## src/rtl/custom_axi_accel.sv

```systemverilog
// Streaming accelerator: DEPTH-entry input FIFO feeding a pass/add/accumulate engine with valid/ready output.
// Define CUSTOM_AXI_ACCEL_SAT_EN to saturate modes 1 and 2 (and flag err_o) instead of wrapping.
module custom_axi_accel #(
  parameter int DATA_WIDTH = 16,
  parameter int DEPTH      = 4,
  parameter int LATENCY    = 2,
  parameter int CNT_WIDTH  = 8
) (
  input  logic                     clk_i,
  input  logic                     rst_i,
  input  logic [DATA_WIDTH-1:0]    in_data_i,
  input  logic                     in_valid_i,
  output logic                     in_ready_o,
  input  logic [1:0]               mode_i,
  input  logic [DATA_WIDTH-1:0]    addend_i,
  input  logic                     acc_clr_i,
  output logic [DATA_WIDTH-1:0]    out_data_o,
  output logic                     out_valid_o,
  input  logic                     out_ready_i,
  output logic [1:0]               status_o,
  output logic                     err_o,
  input  logic                     err_clr_i,
  output logic [$clog2(DEPTH):0]   fifo_count_o,
  output logic [CNT_WIDTH-1:0]     done_cnt_o
);

  localparam int PTR_W = $clog2(DEPTH);
  localparam int CNT_W = PTR_W + 1;
  localparam int LAT_W = $clog2(LATENCY) + 1;

  typedef enum logic [1:0] {
    ST_IDLE  = 2'd0,
    ST_BUSY  = 2'd1,
    ST_DONE  = 2'd2,
    ST_ERROR = 2'd3
  } state_e;

  state_e                  state_q, state_d;
  logic [DATA_WIDTH-1:0]   mem_q [DEPTH];
  logic [PTR_W-1:0]        wr_ptr_q, wr_ptr_d, rd_ptr_q, rd_ptr_d;
  logic [CNT_W-1:0]        count_q, count_d;
  logic                    in_ready_q, in_ready_d;
  logic [DATA_WIDTH-1:0]   word_q, word_d, addend_q, addend_d;
  logic [1:0]              mode_q, mode_d;
  logic [LAT_W-1:0]        lat_cnt_q, lat_cnt_d;
  logic [DATA_WIDTH-1:0]   acc_q, acc_d, out_data_q, out_data_d;
  logic                    err_q, err_d;
  logic [CNT_WIDTH-1:0]    done_cnt_q, done_cnt_d;

  logic                    push, pop, last_busy, sat;
  logic [DATA_WIDTH-1:0]   op_a, op_b, result;

  assign push      = in_valid_i && in_ready_q;
  assign pop       = (state_q == ST_IDLE) && (count_q != '0);
  assign last_busy = (state_q == ST_BUSY) && (lat_cnt_q == LAT_W'(LATENCY - 1));

  // NOTE: every signal assigned in an always_comb gets a default first, so no path leaves it unassigned and no latch is inferred.
  always_comb begin
    state_d = state_q;
    case (state_q)
      ST_IDLE:  if (pop) state_d = (mode_i == 2'd3) ? ST_ERROR : ST_BUSY;
      ST_BUSY:  if (last_busy) state_d = ST_DONE;
      ST_DONE:  if (out_ready_i) state_d = ST_IDLE;
      ST_ERROR: state_d = ST_IDLE;
      default:  state_d = ST_IDLE;
    endcase
  end

  // FIFO bookkeeping; ready is registered so a same-cycle pop never admits a push into a full FIFO.
  always_comb begin
    wr_ptr_d = push ? wr_ptr_q + PTR_W'(1) : wr_ptr_q;
    rd_ptr_d = pop  ? rd_ptr_q + PTR_W'(1) : rd_ptr_q;
    case ({push, pop})
      2'b10:   count_d = count_q + CNT_W'(1);
      2'b01:   count_d = count_q - CNT_W'(1);
      default: count_d = count_q;
    endcase
    in_ready_d = (count_d < CNT_W'(DEPTH));
  end

  always_comb begin
    word_d   = word_q;
    mode_d   = mode_q;
    addend_d = addend_q;
    if (pop) begin
      word_d   = mem_q[rd_ptr_q];
      mode_d   = mode_i;
      addend_d = addend_i;
    end
    lat_cnt_d = (state_q == ST_BUSY && !last_busy) ? lat_cnt_q + LAT_W'(1) : '0;

    op_a = word_q;
    case (mode_q)
      2'd1:    op_b = addend_q;
      2'd2:    op_b = acc_clr_i ? '0 : acc_q;
      default: op_b = '0;
    endcase
`ifdef CUSTOM_AXI_ACCEL_SAT_EN
    begin
      logic [DATA_WIDTH:0] sum_wide;
      sum_wide = {1'b0, op_a} + {1'b0, op_b};
      sat      = sum_wide[DATA_WIDTH];
      result   = sat ? '1 : sum_wide[DATA_WIDTH-1:0];
    end
`else
    sat    = 1'b0;
    result = op_a + op_b;
`endif

    acc_d      = acc_clr_i ? '0 : acc_q;
    out_data_d = out_data_q;
    if (last_busy) begin
      out_data_d = result;
      if (mode_q == 2'd2) acc_d = result;
    end

    // A new error outranks a simultaneous clear.
    if ((state_q == ST_ERROR) || (last_busy && sat)) err_d = 1'b1;
    else if (err_clr_i)                              err_d = 1'b0;
    else                                             err_d = err_q;

    done_cnt_d = (state_q == ST_DONE && out_ready_i) ? done_cnt_q + CNT_WIDTH'(1) : done_cnt_q;
  end

  // NOTE: sequential state uses non-blocking assignments so every flop samples pre-edge values.
  always_ff @(posedge clk_i or posedge rst_i) begin
    if (rst_i) begin
      state_q    <= ST_IDLE;
      wr_ptr_q   <= '0;
      rd_ptr_q   <= '0;
      count_q    <= '0;
      in_ready_q <= 1'b0;
      word_q     <= '0;
      mode_q     <= '0;
      addend_q   <= '0;
      lat_cnt_q  <= '0;
      acc_q      <= '0;
      out_data_q <= '0;
      err_q      <= 1'b0;
      done_cnt_q <= '0;
    end else begin
      state_q    <= state_d;
      wr_ptr_q   <= wr_ptr_d;
      rd_ptr_q   <= rd_ptr_d;
      count_q    <= count_d;
      in_ready_q <= in_ready_d;
      word_q     <= word_d;
      mode_q     <= mode_d;
      addend_q   <= addend_d;
      lat_cnt_q  <= lat_cnt_d;
      acc_q      <= acc_d;
      out_data_q <= out_data_d;
      err_q      <= err_d;
      done_cnt_q <= done_cnt_d;
    end
  end

  // NOTE: storage array is not reset; the pointers and count alone define which entries are valid.
  always_ff @(posedge clk_i) begin
    if (push) mem_q[wr_ptr_q] <= in_data_i;
  end

  always_comb begin
    in_ready_o   = in_ready_q;
    out_data_o   = out_data_q;
    out_valid_o  = (state_q == ST_DONE);
    status_o     = state_q;
    err_o        = err_q;
    fifo_count_o = count_q;
    done_cnt_o   = done_cnt_q;
  end

endmodule

```

## config.mk

```make
export PLATFORM = asap7
export DESIGN_NAME = custom_axi_accel
export DESIGN_NICKNAME = d
export VERILOG_FILES = /design/src/rtl/custom_axi_accel.sv
export SDC_FILE = /design/constraint.sdc
export NUM_CORES = 1
export LEC_CHECK = 0
export ABC_AREA = 1
export BUFFER_PORTS_ARGS = -buffer_cell BUFx2_ASAP7_75t_R
export CAP_MARGIN = 10
export CORE_ASPECT_RATIO = 1.2
export CORE_MARGIN = 1.5
export CORE_UTILIZATION = 41
export CORNER = TC
export CTS_BUF_LIST = BUFx16f_ASAP7_75t_R
export DETAILED_ROUTE_END_ITERATION = 16
export GPL_TIMING_DRIVEN = 0
export PLACE_DENSITY_LB_ADDON = 0.08
export SKIP_LAST_GASP = 1
export SYNTH_ARGS = -nofsm -noshare
export SYNTH_HDL_FRONTEND = slang
export SYNTH_SLANG_ARGS = --single-unit
```

## constraint.sdc

```tcl
# times in ps, capacitances in fF
create_clock -name clk_i -period 1030 [get_ports clk_i]
set_input_delay 51.5 -clock clk_i [delete_from_list [all_inputs] [get_ports clk_i]]
set_output_delay 51.5 -clock clk_i [all_outputs]
set_load 1 [all_outputs]
```

After elaboration in Yosys (flattened, before gate mapping). Memories as Yosys holds them, arrays and structs flattened. A register that Yosys moved wholly into a read port is not among the register bits. Index checks and enable logic that the tools add are counted.

Bits in registers: 71. Memory bits (writable): 64. Bits of input ports: 40. Output and inout port bits: 32. Word-level logic and storage cells: 58. Memories kept: 1.

Add/subtract/negate cells: 7. $lt $le $gt $ge: 1. Eq/ne operators: 12. Muxes and demuxes: 15. Reduce and logical (&&, ||, !) cells: 10.

Memories: mem_q (depth 4, width 16, read ports 1, clocked after Yosys merged registers in 1, write ports 1, line 39) `logic [DATA_WIDTH-1:0] mem_q [DEPTH];`.

Operators with widths (number): 16-bit 2-to-1 mux (3); 16-bit one-hot mux with 2 select lines (1); 16-bit adder (1); 2-bit == test, second input constant (5); 2-bit 2-to-1 mux (5); 8-bit by 1-bit adder with 8-bit output, second input constant (1); 2-bit by 1-bit == test with 1-bit output, second input constant (4); 2-bit one-hot mux with 4 select lines (1); 2-bit by 1-bit adder with 2-bit output, second input constant (3); 3-bit one-hot mux with 2 select lines (1); 1-bit logical AND (5); 1-bit 2-to-1 mux (4); 2-bit inequality test, second input constant (2); 3-bit by 1-bit adder with 3-bit output, second input constant (1); 3-bit less-than comparator, second input constant (1); 3-bit AND reduction (1); 3-bit nonzero test (1); 3-bit by 1-bit subtractor with 3-bit output, second input constant (1); 2-bit logical NOT (1); 2-bit by 1-bit inequality test with 1-bit output, second input constant (1); 2-bit nonzero test (1); 1-bit logical NOT (1).

Logic depth before layout (Yosys ltp). Gate-level depths: netlist of the first run.

Depth after elaboration: 5. Depth in mapped cells: 15. Depth with buffers taken out: 14.

Least setup slack after synthesis of the first run. Ideal clock, no wire load.

Path kind: register -> register. Start point: register mode_q[0]. End point: register out_data_q[14], in the netlist out_data_o[14]. Library setup time: 25.2 ps. Data arrival time: 405.1 ps. Required time: 1004.8 ps. Slack: 599.7 ps. Stages on the path, launching flop included: 16. Path buffers: 1. Period minus slack after synthesis: 430.3 ps. Cells stage by stage: DFFASRHQNx1 -> INVx4 -> NOR2x2 -> BUFx12f -> AND2x4 -> OAI21x1 -> INVx2 -> FAx1 -> INVx1 -> NAND3x1 -> OAI21x1 -> AOI21x1 -> NOR2x1 -> OAI21x1 -> NAND2x1 -> AOI21x1.

Longest elaborated chain between the ends: 3. Elaborated cells between the ends (all ways): 4. Those cells by class: add/sub (1); eq/ne (2); mux (1).

RTL lines: start, declared (line 44) `logic [1:0] mode_q, mode_d;`; start signal, assigned (line 148) `mode_q <= mode_d;`; 2-bit == test / 2-bit by 1-bit == test with 1-bit output (equally long branches) (line 93) `case (mode_q)`; 16-bit one-hot mux with 2 select lines * (line 93); 16-bit adder * (line 107) `result = op_a + op_b;`; end signal, assigned (line 152) `out_data_q <= out_data_d;`; end, declared (line 46) `logic [DATA_WIDTH-1:0] acc_q, acc_d, out_data_q, out_data_d;`.

Every way passes the cells marked *; elsewhere a longest branch is shown, timed or not. A chain may end at the register's enable or synchronous reset.

Worst setup path in the final report of the first run. Ends and elaborated chain as after synthesis.

==> summary.md, run 1 <==
| Metric | Value |
|---|---|
| Final setup margin | about 550 ps |
| TritonCTS clock tree | done |
| Clock Sinks | roughly 150 |
| CP Launch Type | flip-flop |
| Cell Count, Final, Fillers Out | 1297 |
| Max Transition Viols Final | 0 |
| Crit. End Element | flip-flop |
| Gate count of the mapped netlist | 964 |
| Largest net degree at the start of global routing | between 40 and 50 |
| Yosys Warn Count | 1 |
| Leakage | ~110 nW |
| Max-Cap Viols | 0 |
| Share of layout cells above drive strength 1 | 0.198 |
| Overall Global Routing Usage | 0.0748 |
| CTS buffer count | 17 |
| First-pass GRT wire length | about 4.1 mm |
| Fin. Hold Viols | 0 |
| Total congestion overflow | 0 |
| Worst-path fanout max | 10 |
| Longest Clk Path Bufs | 2 |
| Slew HR | 0.722 |
| Fmax | 2100 MHz |
| Worst Hold Class | primary input to flip-flop |
| Residual DRC | 0 |
| DR iter-0 viols | 110 |
| Worst R2R Setup Slack | 554 ps |
| Worst-path clk slew | approximately 14 ps |
| Worst slew pin tran | between 80 and 90 ps |
| Detailed-route wire length | between 2 and 3 mm |
| Post-layout nets | 1185 |
| Routed wl M4 | about 100 microns |
| Mapped Area | roughly 130 sq um |
| Final Setup Violations | 0 |
| Reg2reg start | mode_q[0] |
| FF-to-FF path depth | 15 |
| Clock Skew | roughly 7.3 ps |
| Pwr Density | slightly below 8000 nW/um^2 |
| Die height | roughly 22 microns |
| Fin crit share | 0.462 |
| Worst-skew pair later-pin latency | between 60 and 70 ps |
| # diodes | 0 |
| Wire length per cell | between 1.5 and 2 microns |
| Core area | a little over 300 sq um |
| Row count | 71 |
| Clk Tree Root Cell | BUFx16f |
| GP Congestion | 0.546 |
| Post-layout min period | ~480 ps |
| P&R area growth vs syn | 16.6% |
| H-Tree Depth | 4 |
| Max IR drop VDD | 2430 uV |
| Setup Crit Path Kind | flip-flop to flip-flop |
| Avg Synthesized Cell Area | approximately 0.13 sq um |
| Via density | ~6.3 |
| Total setup buffers inserted after CTS | 0 |
| Hold path cells | 2 |
| Worst EP arrival | around 510 ps |
| Chip width | ~19 microns |
| Hold Crit Start | addend_i[12] |
| Sequential element share of the synthesized area | 0.406 |
| Number of buffers inserted by port buffering | 70 |
| Netlist cell types | 32 |
| Flops & latches, synth | 151 |
| Via Count | 8155 |
| WL M2 | 1.01 mm |
| Initial DRT Pass Iterations | 4 |
| Detailed Place HPWL | 2.09 mm |
| CP required | 1068 ps |
| Pre-CTS setup slack | between 500 and 600 ps |
| Dpl cells | 1264 |
| Vias in the first global route | slightly below 8000 |
| Reg2reg end | out_data_o[14] |
| M3 routed WL | approximately 1.4 mm |
| Outcome | finished clean |
| Die area | between 400 and 500 sq um |
| Setup repair after global routing missed its margin | no |
| Top Ports | 72 |
| Routed Antenna Nets | 0 |
| Hold EP | addend_q[12] |
| Initial Utilization | 0.414 |
| Fin Setup TNS | 0 ps |
-- layer usage --
layer,vias up,global-route usage,part of all wire
M1,3347,-,-
M4,66,0.0173,0.040
M2,4549,0.162,0.40
M5,0,0.0188,0.025
M6,0,0,0
M3,193,0.163,0.54
M7,-,0,0
-- worst max-delay path, stage by stage, from the launching register on --
cell	delay (ps)
DFFASRHQNx1	83
INVx4	27
NOR2x2	37
BUFx12f	33
AND2x4	22
OAI21x1	17
INVx2	16
FAx1	46
INVx1	21
NAND3x1	22
OAI21x1	23
AOI21x1	33
NOR2x1	19
OAI21x1	15
NAND2x1	15
AOI21x1	14
-- where the power goes --
group	internal, mW	total, mW	switching, mW
Clock	0.135	0.212	0.0770
Combinational	0.257	0.574	0.317
Sequential	0.301	0.362	0.0607
-- how the worst max path moves through the flow --
stage	to	start	cells after the start	slack, ps
global placement	out_data_o[14]	mode_q[0]	15	548
floorplan	out_data_o[14]	mode_q[0]	15	600
finish	out_data_o[14]	mode_q[0]	15	554
global route	out_data_o[14]	mode_q[0]	15	528
CTS	out_data_o[14]	mode_q[0]	15	543
detailed placement	out_data_o[14]	mode_q[0]	15	546
-- flip-flops by register name (all words and copies together) (netlist names), 2 cells and up --
name,flops
mem_q,64
acc_q,16
addend_q,16
op_a,16
out_data_o,16
done_cnt_o,8
fifo_count_o,3
lat_cnt_q,2
mode_q,2
rd_ptr_q,2
status_o,2
wr_ptr_q,2
-- cells by family after synthesis --
kind of cell    count (synthesis)  synth area share
other cells                     1          0.000344
buf+inv                       163            0.0721
simple gates                  345             0.265
flops                         151             0.406
xor+xnor                       31            0.0392
compound gates                271             0.215
fa+ha+maj                       2           0.00321
-- synthesized netlist by cell type (all sizes together) --
cell       count  share of area
NAND2         83          0.061
AND2          35          0.025
AOI21         48          0.044
NAND3         38          0.048
AO221          7         0.0080
DFFASRHQN     87           0.26
INV          120          0.042
DFFHQN        64           0.15
AND3          12         0.0083
OAI22          1         0.0011
OAI21         54          0.050
NOR3           1         0.0013
NOR2         173           0.12
OR3            3         0.0021
OA21           4         0.0032
BUF           43          0.030
TIEHI          1        0.00034
XOR2          31          0.039
FA             2         0.0032
AO21         155           0.11
AO32           2         0.0018
-- repair_timing --
action | in CTS | in global routing
hold buffers | 2 | 0
hold endpoints to repair | 4 | 0
resized for setup | 0 | 0
-- metrics by stage --
step | instance area [sq um] | hold WS (ps) | utilization | power (mW)
floorplan | 131 | 46.2 | - | 0.862
global placement | 140 | 57.3 | 0.456 | 0.943
detailed placement | 141 | 57.8 | 0.459 | 0.946
CTS | 148 | 3.82 | 0.483 | 1.16
global route | 148 | 7.90 | 0.483 | 1.20
finish | 148 | 10.9 | 0.483 | 1.15
-- placed cells by master, fill, tap and decap left out, drive strengths merged --
cell type and n:
OAI21 54, OA21 4, DFFASRHQN 87, DFFHQN 64, NOR3 1, NAND3 38, OAI22 1, AND3 12
BUF 137, TIEHI 87, OR3 3, AND2 35, XOR2 31, AOI21 48, AO32 2, NAND2 83
NOR2 173, FA 2, AO221 7, INV 131, AO21 155
-- final cells by class --
class	count	area (sq um)
fill	1734	159
multi-input combinational	649	66.4
sequential	151	51.6
clock buffer	20	6.42
timing repair buffer	74	6.12
inverter	120	5.37
tap	142	4.14
buffer	43	3.83
tie	87	3.81
clock inverter	11	0.671
Power figures use the tool's default switching activity.
==> inputs of run 2 (changes only) <==
==> constraint.sdc (replaced) <==
# times in ps, capacitances in fF
create_clock -name clk_i -period 488 [get_ports clk_i]
set_input_delay 24.4 -clock clk_i [delete_from_list [all_inputs] [get_ports clk_i]]
set_output_delay 24.4 -clock clk_i [all_outputs]
set_load 1 [all_outputs]
==> run 2 against run 1 <==
Via count up 2.7%. Count of clock-buffer cells in the layout unchanged. Total power up 110%. Die area unchanged. Hold slack worse by 7.7 ps.
==> summary.md, run 2 (synthesized netlist as in run 1, its figures left out) <==
| Metric | Value |
|---|---|
| Share of layout cells above drive strength 1 | 0.233 (was 0.198) |
| Largest net degree at the start of global routing | 43 (unchanged) |
| Setup repair after global routing missed its margin | no (unchanged) |
| Worst EP arrival | 498 ps (was 513 ps) |
| Fin. Hold Viols | 0 (unchanged) |
| Worst-skew pair later-pin latency | 62 ps (about the same) |
| Final Setup Violations | 0 (unchanged) |
| Hold slack | 3.23 ps (was 10.9 ps) |
| Residual DRC | 0 (unchanged) |
| Sequential share of power | 0.313 (was 0.315) |
| Detailed Place HPWL | 2.09 mm (unchanged) |
| P&R area growth vs syn | 19.7% (was 16.6%) |
| Post-layout min period | 461 ps (was 476 ps) |
| Worst Hold Class | primary input to flip-flop (unchanged) |
| Leakage | 111 nW (was 108 nW) |
| Worst-path fanout max | 10 (unchanged) |
| Sw Pwr | 0.962 mW (was 0.454 mW) |
| Worst slew pin tran | 90.3 ps (was 88.9 ps) |
| Sw Share | 0.395 (was 0.396) |
| Initial DRT Pass Iterations | 4 (unchanged) |
| Worst-path clk slew | 13 ps (was 14 ps) |
| Via density | 6.20 (was 6.29) |
| CTS buffer count | 17 (unchanged) |
| Clock Power Share | 0.184 (was 0.185) |
| Total internal power | 1.47 mW (was 0.694 mW) |
| First-pass GRT wire length | 4.11 mm (was 4.07 mm) |
| Largest Register | mem_q (unchanged) |
| Most used cell, CP | OAI21x1 (unchanged) |
| Fmax | 2170 MHz (was 2100 MHz) |
| DR iter-0 viols | 110 (unchanged) |
| Row count | 71 (unchanged) |
| Fin crit share | 0.944 (was 0.462) |
| TritonCTS clock tree | done (unchanged) |
| Slew HR | 0.718 (was 0.722) |
| Post-cts sizing count | 0 (unchanged) |
| Fin Setup TNS | 0 ps (unchanged) |
| Longest Clk Path Bufs | 2 (unchanged) |
| H-Tree Depth | 4 (unchanged) |
| Clock Skew | 7.37 ps (was 7.30 ps) |
| Die area | 425 sq um (unchanged) |
| # diodes | 0 (unchanged) |
| Max Transition Viols Final | 0 (unchanged) |
| Detailed-route wire length | 2.57 mm (was 2.55 mm) |
| Initial Utilization | 0.414 (unchanged) |
| Via Count | 8376 (was 8155) |
| Clk Tree Root Cell | BUFx16f (unchanged) |
| CP required | 526 ps (was 1068 ps) |
| Total congestion overflow | 0 (unchanged) |
| Wire length per cell | 1.91 microns (was 1.96 microns) |
| Die height | 22.3 microns (unchanged) |
| CP max stage delay | 73 ps (was 83 ps) |
| Max reg flops | 64 (unchanged) |
| Routed Antenna Nets | 0 (unchanged) |
| GP Congestion | 0.546 (unchanged) |
| Most frequent cells in the layout | NOR2x1 (171), BUFx2 (159), AO21x1 (153), INVx1 (120) (was NOR2x1 (171), AO21x1 (153), INVx1 (120), BUFx2 (107)) |
| CP top delay family | simple AND/OR/NAND/NOR gates (unchanged) |
| Crit-path cells | INVx4 -> NOR2x2 -> BUFx12f -> AND2x4 -> OAI21x1 -> INVx2 -> FAx1 -> INVx1 -> NAND3x1 -> OAI21x1 -> AOI21x1 -> NOR2x1 -> OAI21x1 -> NAND2x1 -> AOI21x1 (unchanged) |
| Commonest non-fill, non-tap cell in the layout | NOR2x1 (unchanged) |
| Number of buffers inserted by port buffering | 70 (unchanged) |
| Logic pwr share | 0.503 (was 0.500) |
| Crit. End Element | flip-flop (unchanged) |
| Placed instance area | 141 sq um (unchanged) |
| Pwr Density | 16000 nW/um^2 (was 7740 nW/um^2) |
| Max IR drop VDD | 5130 uV (was 2430 uV) |
| Buf+Inv Stages, Crit Path | 4 (unchanged) |
| Filler instances | 1734 (unchanged) |
| Clock Sinks | 151 (unchanged) |
| Core area | 307 sq um (unchanged) |
| Overall Global Routing Usage | 0.0753 (was 0.0748) |
| Final Util | 0.495 (was 0.483) |
| Post-layout nets | 1238 (was 1185) |
| Vias in the first global route | 8184 (was 7945) |
| Setup Crit Path Kind | flip-flop to flip-flop (unchanged) |
| Max-Cap Viols | 0 (unchanged) |
| Chip width | 19.1 microns (unchanged) |
| Outcome | finished clean (unchanged) |
| Final instance area | 152 sq um (was 148 sq um) |
| Top Ports | 72 (unchanged) |
| CP Launch Type | flip-flop (unchanged) |
| Highest-delay cell along the critical path | DFFASRHQNx1 (unchanged) |
## run 2: cell types whose count changed in the layout (fill, tap and decap cells not counted), sizes merged
cell,delta
BUF,+53
## run 2: cell type report
type	count	area [sq um]	share of cell area
timing repair buffer	127	10.0	0.0657
buffer	43	3.83	0.0252
tap	142	4.14	0.0272
tie	87	3.81	0.0250
clock inverter	11	0.671	0.00441
sequential	151	51.6	0.339
multi-input combinational	649	66.4	0.436
inverter	120	5.37	0.0352
clock buffer	20	6.42	0.0421
## run 2: routing by layer
metal	up-vias	share of wire	GRT usage	routed length, microns
M1	3453	-	-	-
M4	66	0.040	0.0167	102
M6	0	0	0	0
M3	196	0.54	0.164	1380
M2	4661	0.40	0.163	1020
M7	-	0	0	0
M5	0	0.027	0.0196	69
## run 2: power by group through the flow
stage	clock, mW	sequential (mW)	combinational [mW]
after floorplan	0	0.758	1.06
after global placement	0	0.773	1.22
after detailed placement	0	0.773	1.22
after CTS	0.453	0.766	1.24
after global routing	0.465	0.775	1.30
final	0.448	0.763	1.22
## run 2: metrics by stage
stage               total power, mW  setup slack [ps]  instances
floorplan                      1.82              57.7       1050
global placement               1.99              6.09       1262
detailed placement             2.00              4.43       1264
CTS                            2.45             0.877       1345
global route                   2.54             0.635       1350
finish                         2.43              27.3       1350
## run 2: timing repair
item,CTS,global route
setup endpoints to repair,0,8
setup buffers,0,1
endpoints found under the hold margin,120,4
hold buffers,50,4
## run 2: worst paths after layout
path | startpoint | slack [ps] | endpoint | cells past startpoint
min in group asynchronous | rst_i | 22 | out_data_o[14] | 5
worst min-delay path | addend_i[11] | 3 | addend_q[11] | 3
worst max-delay path | mode_q[0] | 27 | out_data_o[14] | 15
worst max register to register | mode_q[0] | 27 | out_data_o[14] | 15
worst min register to register | op_a[0] | 63 | op_a[0] | 1
max in group asynchronous | rst_i | 421 | wr_ptr_q[1] | 5
## run 2: worst reg2reg max path, delay by kind of cell, from the launching register on
family	cells	stage delay, ps
buffers and inverters	4	99
flip-flops	1	73
adder cells (fa/ha/maj)	1	46
AO/OA/AOI/OAI	5	105
AND/OR/NAND/NOR	5	117
==> inputs of run 3 (changes only) <==
--- a/config.mk
+++ b/config.mk
@@ -8,7 +8,6 @@
 export ABC_AREA = 1
 export BUFFER_PORTS_ARGS = -buffer_cell BUFx2_ASAP7_75t_R
 export CAP_MARGIN = 10
-export CORE_ASPECT_RATIO = 1.2
 export CORE_MARGIN = 1.5
 export CORE_UTILIZATION = 41
 export CORNER = TC
==> constraint.sdc (replaced) <==
# times in ps, capacitances in fF
create_clock -name clk_i -period 385 [get_ports clk_i]
set_input_delay 19.25 -clock clk_i [delete_from_list [all_inputs] [get_ports clk_i]]
set_output_delay 19.25 -clock clk_i [all_outputs]
set_load 1 [all_outputs]
==> run 3 against run 2 <==
Total power is 30% higher. The flow now finishes with violations (negative setup slack). Core utilization is 1.9 points higher. Final area is 2.4% higher. Combinational power is 31% higher. Die area is 0.10% lower. Largest power group unchanged. First-iteration DRC count is 14% lower. Maximum frequency is 19% higher. Critical endpoint unchanged.
==> summary.md, run 3 (synthesized netlist as in run 1, its figures left out) <==
| Metric | Value |
|---|---|
| Outcome | finished, violations left (was finished clean) |
| Failing checks | negative setup slack |
| # diodes | 0 (unchanged) |
| Worst R2R Setup Slack | -3 ps (was 27 ps) |
| CP max stage delay | 72 ps (was 73 ps) |
| Total congestion overflow | 0 (unchanged) |
| Hold EP | mem_q[3][0] (was addend_q[11]) |
| GP Congestion | 0.561 (was 0.546) |
| Worst-path fanout max | 4 (was 10) |
| Crit. End Element | flip-flop (unchanged) |
| Share of layout cells above drive strength 1 | 0.261 (was 0.233) |
| Via Count | 8602 (was 8376) |
| TritonCTS clock tree | done (unchanged) |
| Fmax | 2580 MHz (was 2170 MHz) |
| Max IR drop VDD | 6520 uV (was 5130 uV) |
| Fin. Hold Viols | 0 (unchanged) |
| Top Ports | 72 (unchanged) |
| Reg2reg start | mode_q[0] (unchanged) |
| Die area | 425 sq um (about the same) |
| Wire length per cell | 1.97 microns (was 1.91 microns) |
| Largest net degree at the start of global routing | 37 (was 43) |
| Highest-delay cell along the critical path | DFFASRHQNx1 (unchanged) |
| Most frequent cells in the layout | BUFx2 (179), NOR2x1 (170), AO21x1 (153), INVx1 (117) (was NOR2x1 (171), BUFx2 (159), AO21x1 (153), INVx1 (120)) |
| Pre-CTS setup slack | -89.4 ps (was 4.43 ps) |
| CP required | 424 ps (was 526 ps) |
| FF-to-FF path depth | 15 (unchanged) |
| CP Launch Type | flip-flop (unchanged) |
| Final Setup Violations | 6 (was 0) |
| H-Tree Depth | 4 (unchanged) |
| Max-Cap Viols | 0 (unchanged) |
| Hold path cells | 3 (unchanged) |
| Worst-path clk slew | 13 ps (about the same) |
| Vias in the first global route | 8074 (was 8184) |
| Pwr Density | 20300 nW/um^2 (was 16000 nW/um^2) |
| Final setup margin | -3.27 ps (was 27.3 ps) |
| Hold Crit Start | in_data_i[0] (was addend_i[11]) |
| Commonest non-fill, non-tap cell in the layout | BUFx2 (was NOR2x1) |
| Longest Clk Path Bufs | 2 (unchanged) |
| Most used cell, CP | OAI21x1 (unchanged) |
| Chip width | 20.6 microns (was 19.1 microns) |
| Setup Crit Path Kind | flip-flop to flip-flop (unchanged) |
| Fin Setup TNS | -13.6 ps (was 0 ps) |
| Post-layout nets | 1272 (was 1238) |
| Initial DRT Pass Iterations | 4 (unchanged) |
| Crit-path cells | INVx4 -> NOR2x2 -> BUFx12f -> AND2x4 -> OAI21x1 -> INVx2 -> FAx1 -> INVx1 -> NAND3x1 -> OAI21x1 -> AOI21x1 -> NOR2x1 -> OAI21x1 -> NAND2x1 -> AOI21x1 (unchanged) |
| First-pass GRT wire length | 4.28 mm (was 4.11 mm) |
| Die height | 20.6 microns (was 22.3 microns) |
| Worst Hold Class | primary input to flip-flop (unchanged) |
| Detailed Place HPWL | 2.08 mm (was 2.09 mm) |
| Post-layout min period | 388 ps (was 461 ps) |
| Residual DRC | 0 (unchanged) |
| Detailed-route wire length | 2.71 mm (was 2.57 mm) |
| Overall Global Routing Usage | 0.0787 (was 0.0753) |
| Row count | 64 (was 71) |
| DR iter-0 viols | 95 (was 110) |
| Core area | 303 sq um (was 307 sq um) |
| Max reg flops | 64 (unchanged) |
| CTS buffer count | 17 (unchanged) |
| Max Transition Viols Final | 0 (unchanged) |
| Routed Antenna Nets | 0 (unchanged) |
| P&R area growth vs syn | 22.5% (was 19.7%) |
| Overall power | 3.16 mW (was 2.43 mW) |
| Fin crit share | 1.01 (was 0.944) |
| Number of buffers inserted by port buffering | 70 (unchanged) |
| Worst EP arrival | 428 ps (was 498 ps) |
| Clk Tree Root Cell | BUFx16f (unchanged) |
| Largest Register | mem_q (unchanged) |
| Reg2reg end | out_data_o[14] (unchanged) |
| Worst-skew pair later-pin latency | 64 ps (was 62 ps) |
| Setup repair after global routing missed its margin | yes (was no) |
| Leakage | 116 nW (was 111 nW) |
| Slew HR | 0.737 (was 0.718) |
| Via density | 6.27 (was 6.20) |
| Clock Skew | 8.90 ps (was 7.37 ps) |
| Worst slew pin tran | 84.2 ps (was 90.3 ps) |
| Clock Sinks | 151 (unchanged) |
| Initial Utilization | 0.419 (was 0.414) |
## run 3: cell type report
class                           count  area [sq um]
Fill cell                        1654           147
Sequential cell                   151          51.6
Buffer                             43          3.86
Tie cell                           87          3.81
Multi-Input combinational cell    649          66.7
Clock buffer                       19          6.09
Clock inverter                     13          2.17
Timing Repair Buffer              161          12.5
Inverter                          120          5.37
Tap cell                          128          3.73
## run 3: layer usage
metal	GRT usage	routed length, microns
M7	0	0
M5	0.0196	76
M2	0.182	1130
M3	0.163	1390
M6	0	0
M4	0.0167	108
## run 3: worst max-delay path by stage
stage | startpoint | end | cells past startpoint
floorplan | mode_q[0] | out_data_o[14] | 15
global placement | mode_q[0] | out_data_o[14] | 15
detailed placement | mode_q[0] | out_data_o[14] | 15
CTS | mode_q[0] | acc_q[14] | 15
global route | mode_q[0] | out_data_o[14] | 15
finish | mode_q[0] | out_data_o[14] | 15
## run 3: repair_timing
item                       in CTS  in global routing
pin swaps                      10                  5
hold buffers                   74                  0
hold endpoints to repair      111                  0
setup endpoints to repair      26                 21
gates cloned                    0                  0
gates resized for setup         4                  3
setup buffers                  14                  1
## run 3: per-stage QoR
stage | util | std cells | hold WS, ps | cell area, sq um
detailed placement | 0.463 | 1250 | 31.1 | 140
finish | 0.514 | 1371 | 3.71 | 156
global route | 0.514 | 1371 | 1.65 | 156
floorplan | - | 1050 | 14.0 | 131
CTS | 0.513 | 1370 | 0.424 | 156
global placement | 0.461 | 1248 | 30.9 | 140
## run 3: power by group
group / total (mW) / internal (mW) / switching [mW]
Combinational: 1.60 / 0.723 / 0.881
Sequential: 0.967 / 0.805 / 0.161
Clock: 0.593 / 0.357 / 0.235
## run 3: worst max-delay path: cells and delay by family (launching register included)
family / cells / cell delay [ps]
compound gates: 5 / 100
flops: 1 / 72
fa+ha+maj: 1 / 29
simple gates: 5 / 90
buf+inv: 4 / 72
